==> config.mk <==
export PLATFORM = asap7
export DESIGN_NAME = spi_reg_writer
export DESIGN_NICKNAME = d
export VERILOG_FILES = /design/src/rtl/spi_wr_pkg.sv /design/src/rtl/spi_sclk_gen.sv /design/src/rtl/spi_reg_writer.sv
export SDC_FILE = /design/constraint.sdc
export NUM_CORES = 1
export LEC_CHECK = 0
export BUFFER_PORTS_ARGS = -buffer_cell BUFx2_ASAP7_75t_R
export CELL_PAD_IN_SITES_DETAIL_PLACEMENT = 1
export CELL_PAD_IN_SITES_GLOBAL_PLACEMENT = 2
export CORE_ASPECT_RATIO = 0.8
export CORE_MARGIN = 1
export CORE_UTILIZATION = 39
export CORNER = BC
export CTS_CLUSTER_SIZE = 28
export DETAILED_ROUTE_END_ITERATION = 7
export PLACE_DENSITY = 0.85
export SYNTH_ARGS = -nofsm -noshare
export SYNTH_HDL_FRONTEND = slang
export SYNTH_SLANG_ARGS = --single-unit
==> constraint.sdc <==
# times in ps, capacitances in fF
create_clock -name clk -period 250 [get_ports clk]
set_input_delay 37.5 -clock clk [delete_from_list [all_inputs] [get_ports clk]]
set_output_delay 37.5 -clock clk [all_outputs]
set_load 10 [all_outputs]
==> src/rtl/spi_wr_pkg.sv <==
// rtl/spi_wr_pkg.sv - frame layout constants, FSM state type and frame builder for the SPI register writer
package spi_wr_pkg;

  localparam int FRAME_W   = 16;
  localparam int WRITE_BIT = 15;
  localparam int ADDR_MSB  = 14;
  localparam int ADDR_LSB  = 8;
  localparam int DATA_W    = 8;
  localparam int ADDR_W    = ADDR_MSB - ADDR_LSB + 1;

  typedef enum logic [2:0] {
    IDLE,
    SETUP,
    SHIFT,
    HOLD,
    GAP
  } spi_state_t;

  // Write frame: write flag, then address, then data, MSB first on the wire
  function automatic logic [FRAME_W-1:0] build_frame(input logic [ADDR_W-1:0] addr,
                                                      input logic [DATA_W-1:0] data);
    return {1'b1, addr, data};
  endfunction

endpackage

==> src/rtl/spi_sclk_gen.sv <==
// rtl/spi_sclk_gen.sv - SCLK half-period counter producing rise/fall strobes while enabled
module spi_sclk_gen #(
  parameter int CLK_DIV = 4
) (
  input  logic clk,
  input  logic rst,
  input  logic en,
  output logic rise_stb,
  output logic fall_stb
);

  localparam int CNT_W = (CLK_DIV > 1) ? $clog2(CLK_DIV) : 1;
  localparam logic [CNT_W-1:0] RELOAD = CNT_W'(CLK_DIV - 1);

  logic [CNT_W-1:0] half_cnt;
  logic             phase_hi;
  logic             toggle;

  // A toggle is due when the current half-period has run its CLK_DIV cycles
  assign toggle   = en && (half_cnt == '0);
  assign rise_stb = toggle && !phase_hi;
  assign fall_stb = toggle && phase_hi;

  // Count down each half-period; reload on every toggle so the phase never wraps mid-count
  always_ff @(posedge clk) begin
    if (rst || !en) begin
      half_cnt <= RELOAD;
      phase_hi <= 1'b0;
    end else if (toggle) begin
      half_cnt <= RELOAD;
      phase_hi <= !phase_hi;
    end else begin
      half_cnt <= half_cnt - 1'b1;
    end
  end

endmodule

==> src/rtl/spi_reg_writer.sv <==
// rtl/spi_reg_writer.sv - SPI mode-0 register-write frame controller; SPI_WR_ADDR_CHECK_EN enables address rejection
module spi_reg_writer
  import spi_wr_pkg::*;
#(
  parameter int CLK_DIV  = 4,
  parameter int CS_SETUP = 2,
  parameter int CS_HOLD  = 2,
  parameter int CS_IDLE  = 4,
  parameter int MAX_ADDR = 4
) (
  input  logic              clk,
  input  logic              rst,
  input  logic              req_valid,
  input  logic [ADDR_W-1:0] req_addr,
  input  logic [DATA_W-1:0] req_data,
  output logic              req_ready,
  output logic              sclk,
  output logic              ncs,
  output logic              copi,
  output logic              busy,
  output logic              done,
  output logic              err
);

  spi_state_t         state;
  logic [FRAME_W-2:0] shreg;
  logic [4:0]         bit_cnt;
  logic [7:0]         wait_cnt;
  logic [FRAME_W-1:0] frame_in;
  logic               accept;
  logic               addr_bad;
  logic               rise_stb;
  logic               fall_stb;

  assign frame_in = build_frame(req_addr, req_data);
  assign accept   = req_valid && req_ready;

`ifdef SPI_WR_ADDR_CHECK_EN
  assign addr_bad = (req_addr > ADDR_W'(MAX_ADDR));
`else
  assign addr_bad = 1'b0;
`endif

  spi_sclk_gen #(
    .CLK_DIV (CLK_DIV)
  ) u_sclk_gen (
    .clk      (clk),
    .rst      (rst),
    .en       (state == SHIFT),
    .rise_stb (rise_stb),
    .fall_stb (fall_stb)
  );

  // Frame sequencer: IDLE -> SETUP -> SHIFT -> HOLD -> GAP, all pin outputs registered
  always_ff @(posedge clk) begin
    if (rst) begin
      state     <= IDLE;
      sclk      <= 1'b0;
      ncs       <= 1'b1;
      copi      <= 1'b0;
      busy      <= 1'b0;
      done      <= 1'b0;
      err       <= 1'b0;
      req_ready <= 1'b1;
      shreg     <= '0;
      bit_cnt   <= '0;
      wait_cnt  <= '0;
    end else begin
      done <= 1'b0;
      err  <= 1'b0;
      case (state)
        IDLE: begin
          if (accept) begin
            if (addr_bad) begin
              err <= 1'b1;
            end else begin
              copi      <= frame_in[WRITE_BIT];
              shreg     <= frame_in[FRAME_W-2:0];
              bit_cnt   <= 5'd16;
              ncs       <= 1'b0;
              busy      <= 1'b1;
              req_ready <= 1'b0;
              wait_cnt  <= 8'(CS_SETUP - 1);
              state     <= SETUP;
            end
          end
        end
        SETUP: begin
          if (wait_cnt == '0) begin
            state <= SHIFT;
          end else begin
            wait_cnt <= wait_cnt - 1'b1;
          end
        end
        SHIFT: begin
          if (rise_stb) begin
            sclk <= 1'b1;
          end else if (fall_stb) begin
            sclk <= 1'b0;
            if (bit_cnt == 5'd1) begin
              bit_cnt  <= '0;
              wait_cnt <= 8'(CS_HOLD - 1);
              state    <= HOLD;
            end else begin
              bit_cnt <= bit_cnt - 1'b1;
              copi    <= shreg[FRAME_W-2];
              shreg   <= {shreg[FRAME_W-3:0], 1'b0};
            end
          end
        end
        HOLD: begin
          if (wait_cnt == '0) begin
            ncs      <= 1'b1;
            done     <= 1'b1;
            copi     <= 1'b0;
            wait_cnt <= 8'(CS_IDLE - 1);
            state    <= GAP;
          end else begin
            wait_cnt <= wait_cnt - 1'b1;
          end
        end
        GAP: begin
          if (wait_cnt == '0) begin
            busy      <= 1'b0;
            req_ready <= 1'b1;
            state     <= IDLE;
          end else begin
            wait_cnt <= wait_cnt - 1'b1;
          end
        end
        default: state <= IDLE;
      endcase
    end
  end

endmodule

==> flow_summary.toml, run 1 <==
[run_status]
status = "completed"

[synth]
synth_flop_cell = "DFFHQNx1"
synth_fp_nets = 270
ys_top_cells_by_area = "DFFHQNx1 (36%), AO21x1 (7.1%), OA211x2 (6.5%)"
synth-seq-cells = 40
seq_area_frac_synth_pct = 36.3
synth_top_area_share_pct = 36.3
synth_cell_type_count = 36
syn_area_um2 = 32.1
avgSynthCellArea_um2 = 0.127
synth_top_cell_by_area = "DFFHQNx1"
async_reset_ff_share_pct = 0
ys_warn_count = 1
synth_cells = 252

[worst_setup_path]
cp-start-kind = "flop"
cp_max_fo = 10
r2r_cells = 5
worstSetupStartpoint = "state[2]"
cp_data_arrival_time_ps = 251
endpoint = "wait_cnt[7]"
rrSetupSlack_ps = 39
path_class = "flop to flop"
r2r_start = "state[2]"
critPathRequiredTime_ps = 290
r2r_end = "wait_cnt[7]"
worst_setup_path_end_kind = "flop"

[layout]
final_cell_area_um2 = 35.6
areaGrowthSynthToFinish_pct = 11.0
insertedDiodeCount = 0
mostFrequentLayoutCell = "DFFHQNx1"
final_cell_mix = "DFFHQNx1 (40), BUFx2 (28), AO21x1 (26)"
final_layout_size_suffix_gt1_share_pct = 34.3
nFillCells = 503
fin_nets = 289

[place]
hpwl_um = 427
placed_area_um2 = 34.6
gp_congestion = 0.539
portBuffers = 23
place_worst_setup_slack_ps = 36.6

[global_routing]
grt_pass1_vias = 2115
grt_start_max_net_pins = 32
grt.total_usage_pct = 6.19
grt_pass1_wl_um = 959
gr-total-overflow = 0

[run]
cap_violations = 0

[clock_network]
cts_buffer_depth = 2
post-cts-setup-buffers = 0
root_buffer = "BUFx2"
clk_latency_ps = 42
cts_resized = 0
cts_max_level = 2
hold_buffers = 0
clock_sinks = 40
cts_tree = "done"
clk_pin_slew_ps = 28
cts_made_buffers = 5

[timing]
timing.final.hold_violations = 0
worst_slew_pin_slew_ps = 114
fin_crit_ps = 211
relSlewSlack_pct = 64.3
holdWs_ps = 14.8
rsz0062_at_grt = "false"
period_share_pct = 84.5
finalSetupTns_ps = 0
maxSlewViolCount = 0
fin_ws_ps = 38.8
setup_viol = 0
fin_skew_ps = 4.19
fmaxAchievable_mhz = 4730

[pwr]
power_uw = 1420
p_leak_uw = 0.0215
power_density_nw_per_um2 = 39800
ir_drop_mv = 12.1

[routing]
firstDrtPassIters = 3
num_vias = 2241
vias_per_cell = 6.81
drtIter0Drc = 51
wl_um = 592
drc = 0
ant_nets = 0
wl_per_cell_um = 1.80

[floorplan]
rows = 29
core_um2 = 79.1
dieArea_um2 = 123
die_h_um = 10.1
start_util_pct = 40.6
pin_count = 25
die_w_um = 12.1

[worst_hold_path]
hp-class = "input pin to flop"
hold_start = "req_data[0]"
Yosys cell counts, types with 2 or more instances:
cell	instances
AND2x2	13
XNOR2x2	5
OR2x2	6
INVx1	16
NOR2x1	18
OA211x2	18
DFFHQNx1	40
AND3x1	12
BUFx3	5
OAI21x1	7
AOI21x1	5
OA21x2	9
NAND3x1	3
NAND2x1	23
BUFx2	10
OR3x1	9
AO21x1	26
AO221x1	3
AOI211x1	2
OR4x1	2
AND5x1	4
AO32x1	2
metrics by stage:
step                util, %  instances
finish                 45.1        329
global placement       43.8        322
detailed placement     43.8        322
floorplan                 -        252
global route           45.1        329
CTS                    45.1        329
cell families (layout without fill, tap and decap cells):
kind of cell	after synthesis	after routing	share of synthesized area, %
xor gates and xnor gates	5	5	2.50
buffers and inverters	34	53	6.68
AOI/OAI and AO/OA	74	74	25.1
and+or+nand+nor	98	98	29.3
other	1	1	0.136
DFF	40	40	36.3
critical path, cell delays in order (launching register included):
cell	delay (ps)
DFFHQNx1	64
INVx2	21
AO21x1	29
AO221x1	41
OR3x1	27
OA211x2	25
metal layers:
layer,wire (µm),part of all wire [%],GRT usage (%),up-vias
M7,0,0,0,-
M6,0,0,0,0
M5,22,3.7,2.71,0
M4,43,7.3,2.42,28
M3,244,41,10.3,86
M2,282,48,15.0,1209
M1,-,-,-,918
registers in the layout, summed over array words and instances, names as in the netlist:
register and cells:
req_ready 1, sclk 1, ncs 1, bit_cnt 5, copi 1, state 3
u_sclk_gen.phase_hi 1, u_sclk_gen.half_cnt 2, shreg 15, done 1, busy 1, wait_cnt 8
power breakdown:
part           internal, µW  switching, µW
clock                   107           82.9
sequential              381           80.6
combinational           362            405
total                   851            569
worst min-delay path by stage:
stage	endpoint	slack [ps]	depth (start not counted)
global route	shreg[0]	11	4
finish	shreg[0]	15	4
global placement	copi	41	1
floorplan	copi	39	1
CTS	shreg[0]	13	4
detailed placement	copi	41	1
area by class of cell:
| type | instances | area [µm²] | share of cell area (%) |
|---|---|---|---|
| Timing Repair Buffer | 28 | 2.11 | 5.93 |
| Tap cell | 58 | 1.69 | 4.75 |
| Sequential cell | 40 | 11.7 | 32.7 |
| Tie cell | 1 | 0.0437 | 0.123 |
| Clock buffer | 7 | 1.04 | 2.91 |
| Inverter | 18 | 0.831 | 2.33 |
| Multi-Input combinational cell | 177 | 18.3 | 51.2 |
Power figures use the tool's default switching activity.
==> run 2, diff against run 1 <==
==> constraint.sdc (replaced) <==
# times in ps, capacitances in fF
create_clock -name clk -period 200 [get_ports clk]
set_input_delay 30 -clock clk [delete_from_list [all_inputs] [get_ports clk]]
set_output_delay 30 -clock clk [all_outputs]
set_load 10 [all_outputs]
==> flow_summary.toml, run 2 (synthesis gave the netlist of run 1 again) <==
[place]
gp_congestion = 0.539
place_worst_setup_slack_ps = 3.13
hpwl_um = 459
portBuffers = 23

[worst_setup_path]
worst_setup_path_end_kind = "flop"
cp_data_arrival_time_ps = 227
cpMaxStageDelayCell = "DFFHQNx1"
cp_max_fo = 7
critPathBufInv = 1
crit_chain = "NAND2x2, OR5x2, AO221x1, BUFx3, OR3x1, AOI21x1"
path_class = "flop to flop"
crit_family = "simple AND/OR/NAND/NOR gates"
critPathRequiredTime_ps = 231
rrSetupSlack_ps = 4
cp-start-kind = "flop"
critPathMaxStageDelay_ps = 52

[timing]
relSlewSlack_pct = 84.8
worst_slew_pin_slew_ps = 48.6
fin_crit_ps = 196
fmaxAchievable_mhz = 5100
maxSlewViolCount = 0
fin_skew_ps = 4.61
setup_viol = 0
fin_ws_ps = 3.75
period_share_pct = 98.1
timing.final.hold_violations = 0

[layout]
areaGrowthSynthToFinish_pct = 18.0
nFillCells = 539
seqCellArea_um2 = 11.7
final_util_pct = 47.9
largest_reg_flops = 15
multi_input_area_um2 = 18.3
regMostFlops = "shreg"
final_layout_size_suffix_gt1_share_pct = 39.5
mostFrequentLayoutCell = "DFFHQNx1"
biggestRegsByFlops = "shreg (15), wait_cnt (8), bit_cnt (5)"
fin_nets = 308
insertedDiodeCount = 0
final_cell_mix = "DFFHQNx1 (38), BUFx2 (28), AO21x1 (26)"

[routing]
ant_nets = 0
num_vias = 2340
drc = 0
drtIter0Drc = 57
wl_um = 618
vias_per_cell = 6.70
wl_per_cell_um = 1.77
firstDrtPassIters = 4

[worst_hold_path]
hp-class = "input pin to flop"

[floorplan]
core_um2 = 79.1
start_util_pct = 40.6
rows = 29
die_w_um = 12.1
pin_count = 25
dieArea_um2 = 123
die_h_um = 10.1

[clock_network]
cts_made_buffers = 5
cts_max_level = 2
hold_buffers = 0
clk_pin_slew_ps = 32
clock_sinks = 40
root_buffer = "BUFx2"
clk_latency_ps = 42
cts_buffer_depth = 2
cts_tree = "done"

[pwr]
p_leak_uw = 0.0243
ir_drop_mv = 11.8
power_density_nw_per_um2 = 50900

[run]
cap_violations = 0

[global_routing]
grt.total_usage_pct = 6.40
grt_pass1_wl_um = 1020
gr-total-overflow = 0
grt_start_max_net_pins = 18
grt_pass1_vias = 2286

[run_status]
status = "completed"
## run 2: cell type report
type,count,share of cell area (%)
flip-flops and latches,40,30.9
well taps,58,4.46
repair buffers,47,10.6
inverters,18,2.19
clock buffers,8,3.58
tie cells,1,0.115
multi-input cells,177,48.2
## run 2: worst paths after layout
check,from,cells past startpoint,endpoint
setup reg to reg,u_sclk_gen.half_cnt[0],6,wait_cnt[1]
hold / removal,req_data[0],4,shreg[0]
setup / recovery,u_sclk_gen.half_cnt[0],6,wait_cnt[1]
hold reg to reg,copi,1,copi
## run 2: stage by stage
step / power (µW) / hold slack [ps] / std cells / instance area, µm² / TNS, ps
floorplan: 1470 / 39.1 / 252 / 32.1 / 0
global placement: 1610 / 40.8 / 339 / 36.3 / 0
detailed placement: 1620 / 40.6 / 339 / 36.3 / 0
CTS: 1900 / 7.46 / 347 / 37.7 / 0
global route: 1990 / 5.67 / 349 / 37.9 / -0.868
finish: 1930 / 7.06 / 349 / 37.9 / 0
## run 2: metal layers
layer	vias up	track usage, %	routed length [µm]
M3	94	10.9	261
M1	957	-	-
M6	0	0	0
M4	24	2.04	42
M5	0	2.12	18
M7	-	0	0
M2	1265	16.3	296
## run 2: what timing repair did
item / 4_1_cts / 5_1_grt
resized for setup: 0 / 2
setup buffers: 0 / 2
endpoints found under the setup margin: 0 / 3
## run 2: where the power goes
group	switching [µW]	leakage (µW)	total (µW)	internal (µW)
registers	92.4	0.00645	571	478
clock network	112	0.00122	291	179
logic	536	0.0166	1070	530
## run 2: worst reg2reg max path: cells and delay by family, from the launching register on
family	cells	stage delay (ps)
compound gates	2	38
simple gates	3	75
buf+inv	1	20
flops	1	52
==> run 3, diff against run 2 <==
--- a/config.mk
+++ b/config.mk
@@ -10,11 +10,11 @@
 export CELL_PAD_IN_SITES_GLOBAL_PLACEMENT = 2
 export CORE_ASPECT_RATIO = 0.8
 export CORE_MARGIN = 1
-export CORE_UTILIZATION = 39
+export CORE_UTILIZATION = 35
 export CORNER = BC
 export CTS_CLUSTER_SIZE = 28
 export DETAILED_ROUTE_END_ITERATION = 7
-export PLACE_DENSITY = 0.85
+export PLACE_DENSITY = 0.8
 export SYNTH_ARGS = -nofsm -noshare
 export SYNTH_HDL_FRONTEND = slang
 export SYNTH_SLANG_ARGS = --single-unit
==> constraint.sdc (replaced) <==
# times in ps, capacitances in fF
create_clock -name clk -period 180 [get_ports clk]
set_input_delay 27 -clock clk [delete_from_list [all_inputs] [get_ports clk]]
set_output_delay 27 -clock clk [all_outputs]
set_load 10 [all_outputs]
==> flow_summary.toml, run 3 (synthesis gave the netlist of run 1 again) <==
[run_status]
status = "finished, violations left"
violations = "negative setup slack"

[timing]
maxSlewViolCount = 0
setup_viol = 9
period_share_pct = 103
fin_crit_ps = 186
fin_ws_ps = -6.20
rsz0062_at_grt = "true"
fmaxAchievable_mhz = 5370
relSlewSlack_pct = 82.6
timing.final.hold_violations = 0
fin_skew_ps = 2.46
worst_slew_pin_slew_ps = 55.6

[pwr]
power_density_nw_per_um2 = 56200
power.internal_uw = 1410
netSwitchingFraction_pct = 38.6
ir_drop_mv = 13.9
power_frac_clock_pct = 9.3
p_leak_uw = 0.0276
p_sw_uw = 887
pwr-share-seq_pct = 27.1
comb_power_share_pct = 63.6

[worst_setup_path]
critPathRequiredTime_ps = 213
cp_data_arrival_time_ps = 219
r2r_end = "state[1]"
path_class = "flop to flop"
worst_setup_path_end_kind = "flop"
cp_max_fo = 7
cp-start-kind = "flop"
rrSetupSlack_ps = -6
r2r_start = "wait_cnt[4]"
r2r_cells = 6

[place]
place_worst_setup_slack_ps = -12.2
hpwl_um = 494
placed_area_um2 = 38.2
gp_congestion = 0.542
post-place-cells = 363
portBuffers = 23

[routing]
drtIter0Drc = 68
wl_per_cell_um = 1.82
firstDrtPassIters = 4
ant_nets = 0
num_vias = 2458
drc = 0
vias_per_cell = 6.43
wl_um = 697

[floorplan]
dieArea_um2 = 134
core_um2 = 89.0
die_h_um = 10.6
pin_count = 25
die_w_um = 12.7
rows = 31
start_util_pct = 36.1

[layout]
mostFrequentLayoutCell = "BUFx3"
regMostFlops = "shreg"
stdcell_count = 382
areaGrowthSynthToFinish_pct = 27.4
biggestRegsByFlops = "shreg (15), wait_cnt (8), bit_cnt (5)"
final_cell_mix = "BUFx3 (41), DFFHQNx1 (38), AO21x1 (26)"
nFillCells = 599
seqCellArea_um2 = 11.7
final_cell_area_um2 = 40.9
multi_input_area_um2 = 18.9
final_layout_size_suffix_gt1_share_pct = 46.9
largest_reg_flops = 15
insertedDiodeCount = 0
fin_nets = 337

[global_routing]
grt_start_max_net_pins = 21
grt.total_usage_pct = 6.35
grt_pass1_vias = 2402
gr-total-overflow = 0
grt_pass1_wl_um = 1110

[clock_network]
cts_made_buffers = 5
root_buffer = "BUFx4"
hold_buffers = 0
cts_buffer_depth = 2
clock_sinks = 40
clk_latency_ps = 42
cts_max_level = 2
clk_pin_slew_ps = 18
cts_tree = "done"

[worst_hold_path]
hold_start = "req_data[0]"
hold_path_end = "shreg[0]"
hp-class = "input pin to flop"
worstHoldPathCells = 4

[run]
cap_violations = 0
run 3: metrics by stage:
step | utilization [%] | total power, µW | hold slack, ps | TNS (ps)
6_report | 45.9 | 2300 | 5.40 | -30.6
2_1_floorplan | - | 1640 | 37.7 | -57.8
4_1_cts | 44.1 | 2140 | 2.95 | -30.8
3_5_place_dp | 43.0 | 1930 | 40.7 | -121
3_3_place_gp | 43.0 | 1910 | 40.6 | -60.4
5_1_grt | 45.9 | 2370 | 4.31 | -91.2
run 3: worst max path at each step:
stage	start	endpoint	slack [ps]	cells after the start
floorplan	wait_cnt[3]	wait_cnt[7]	-16	6
global placement	wait_cnt[2]	wait_cnt[4]	-7	6
detailed placement	wait_cnt[2]	wait_cnt[4]	-12	6
CTS	wait_cnt[3]	wait_cnt[4]	-6	6
global route	bit_cnt[2]	wait_cnt[6]	-11	6
finish	wait_cnt[4]	state[1]	-6	6
run 3: timing repair:
| item | 4_1_cts | 5_1_grt |
|---|---|---|
| pin swaps | 10 | 15 |
| endpoints found under the hold margin | 0 | 0 |
| resized for setup | 3 | 17 |
| setup endpoints to repair | 9 | 20 |
| gates cloned | 0 | 4 |
| setup buffers | 1 | 6 |
run 3: power by group through the flow:
stage	sequential [µW]	combinational, µW	clock, µW
finish	623	1460	213
global route	630	1520	225
CTS	622	1300	217
detailed placement	635	1290	0
global placement	632	1280	0
floorplan	631	1010	0
run 3: layout make-up:
cell class / instances / share of cell area (%)
Tap cell: 62 / 4.42
Timing Repair Buffer: 76 / 16.7
Sequential cell: 40 / 28.6
Multi-Input combinational cell: 177 / 46.1
Clock buffer: 7 / 1.82
Inverter: 18 / 2.03
Clock inverter: 1 / 0.178
Tie cell: 1 / 0.107
run 3: routing by layer:
layer  track usage, %  routed length (µm)  vias up
M1                  -                   -     1014
M2               15.4                 326     1349
M3               11.7                 317       73
M4               1.68                  31       22
M5               2.21                  21        0
M6                  0                   0        0
M7                  0                   0        -
run 3: critical path: stages, from the launching register on:
cell and delay [ps]:
DFFHQNx1 42, AND5x2 37, BUFx6f 17, NAND3x2 9
OA21x2 22, OR5x1 38, OAI21x1 9
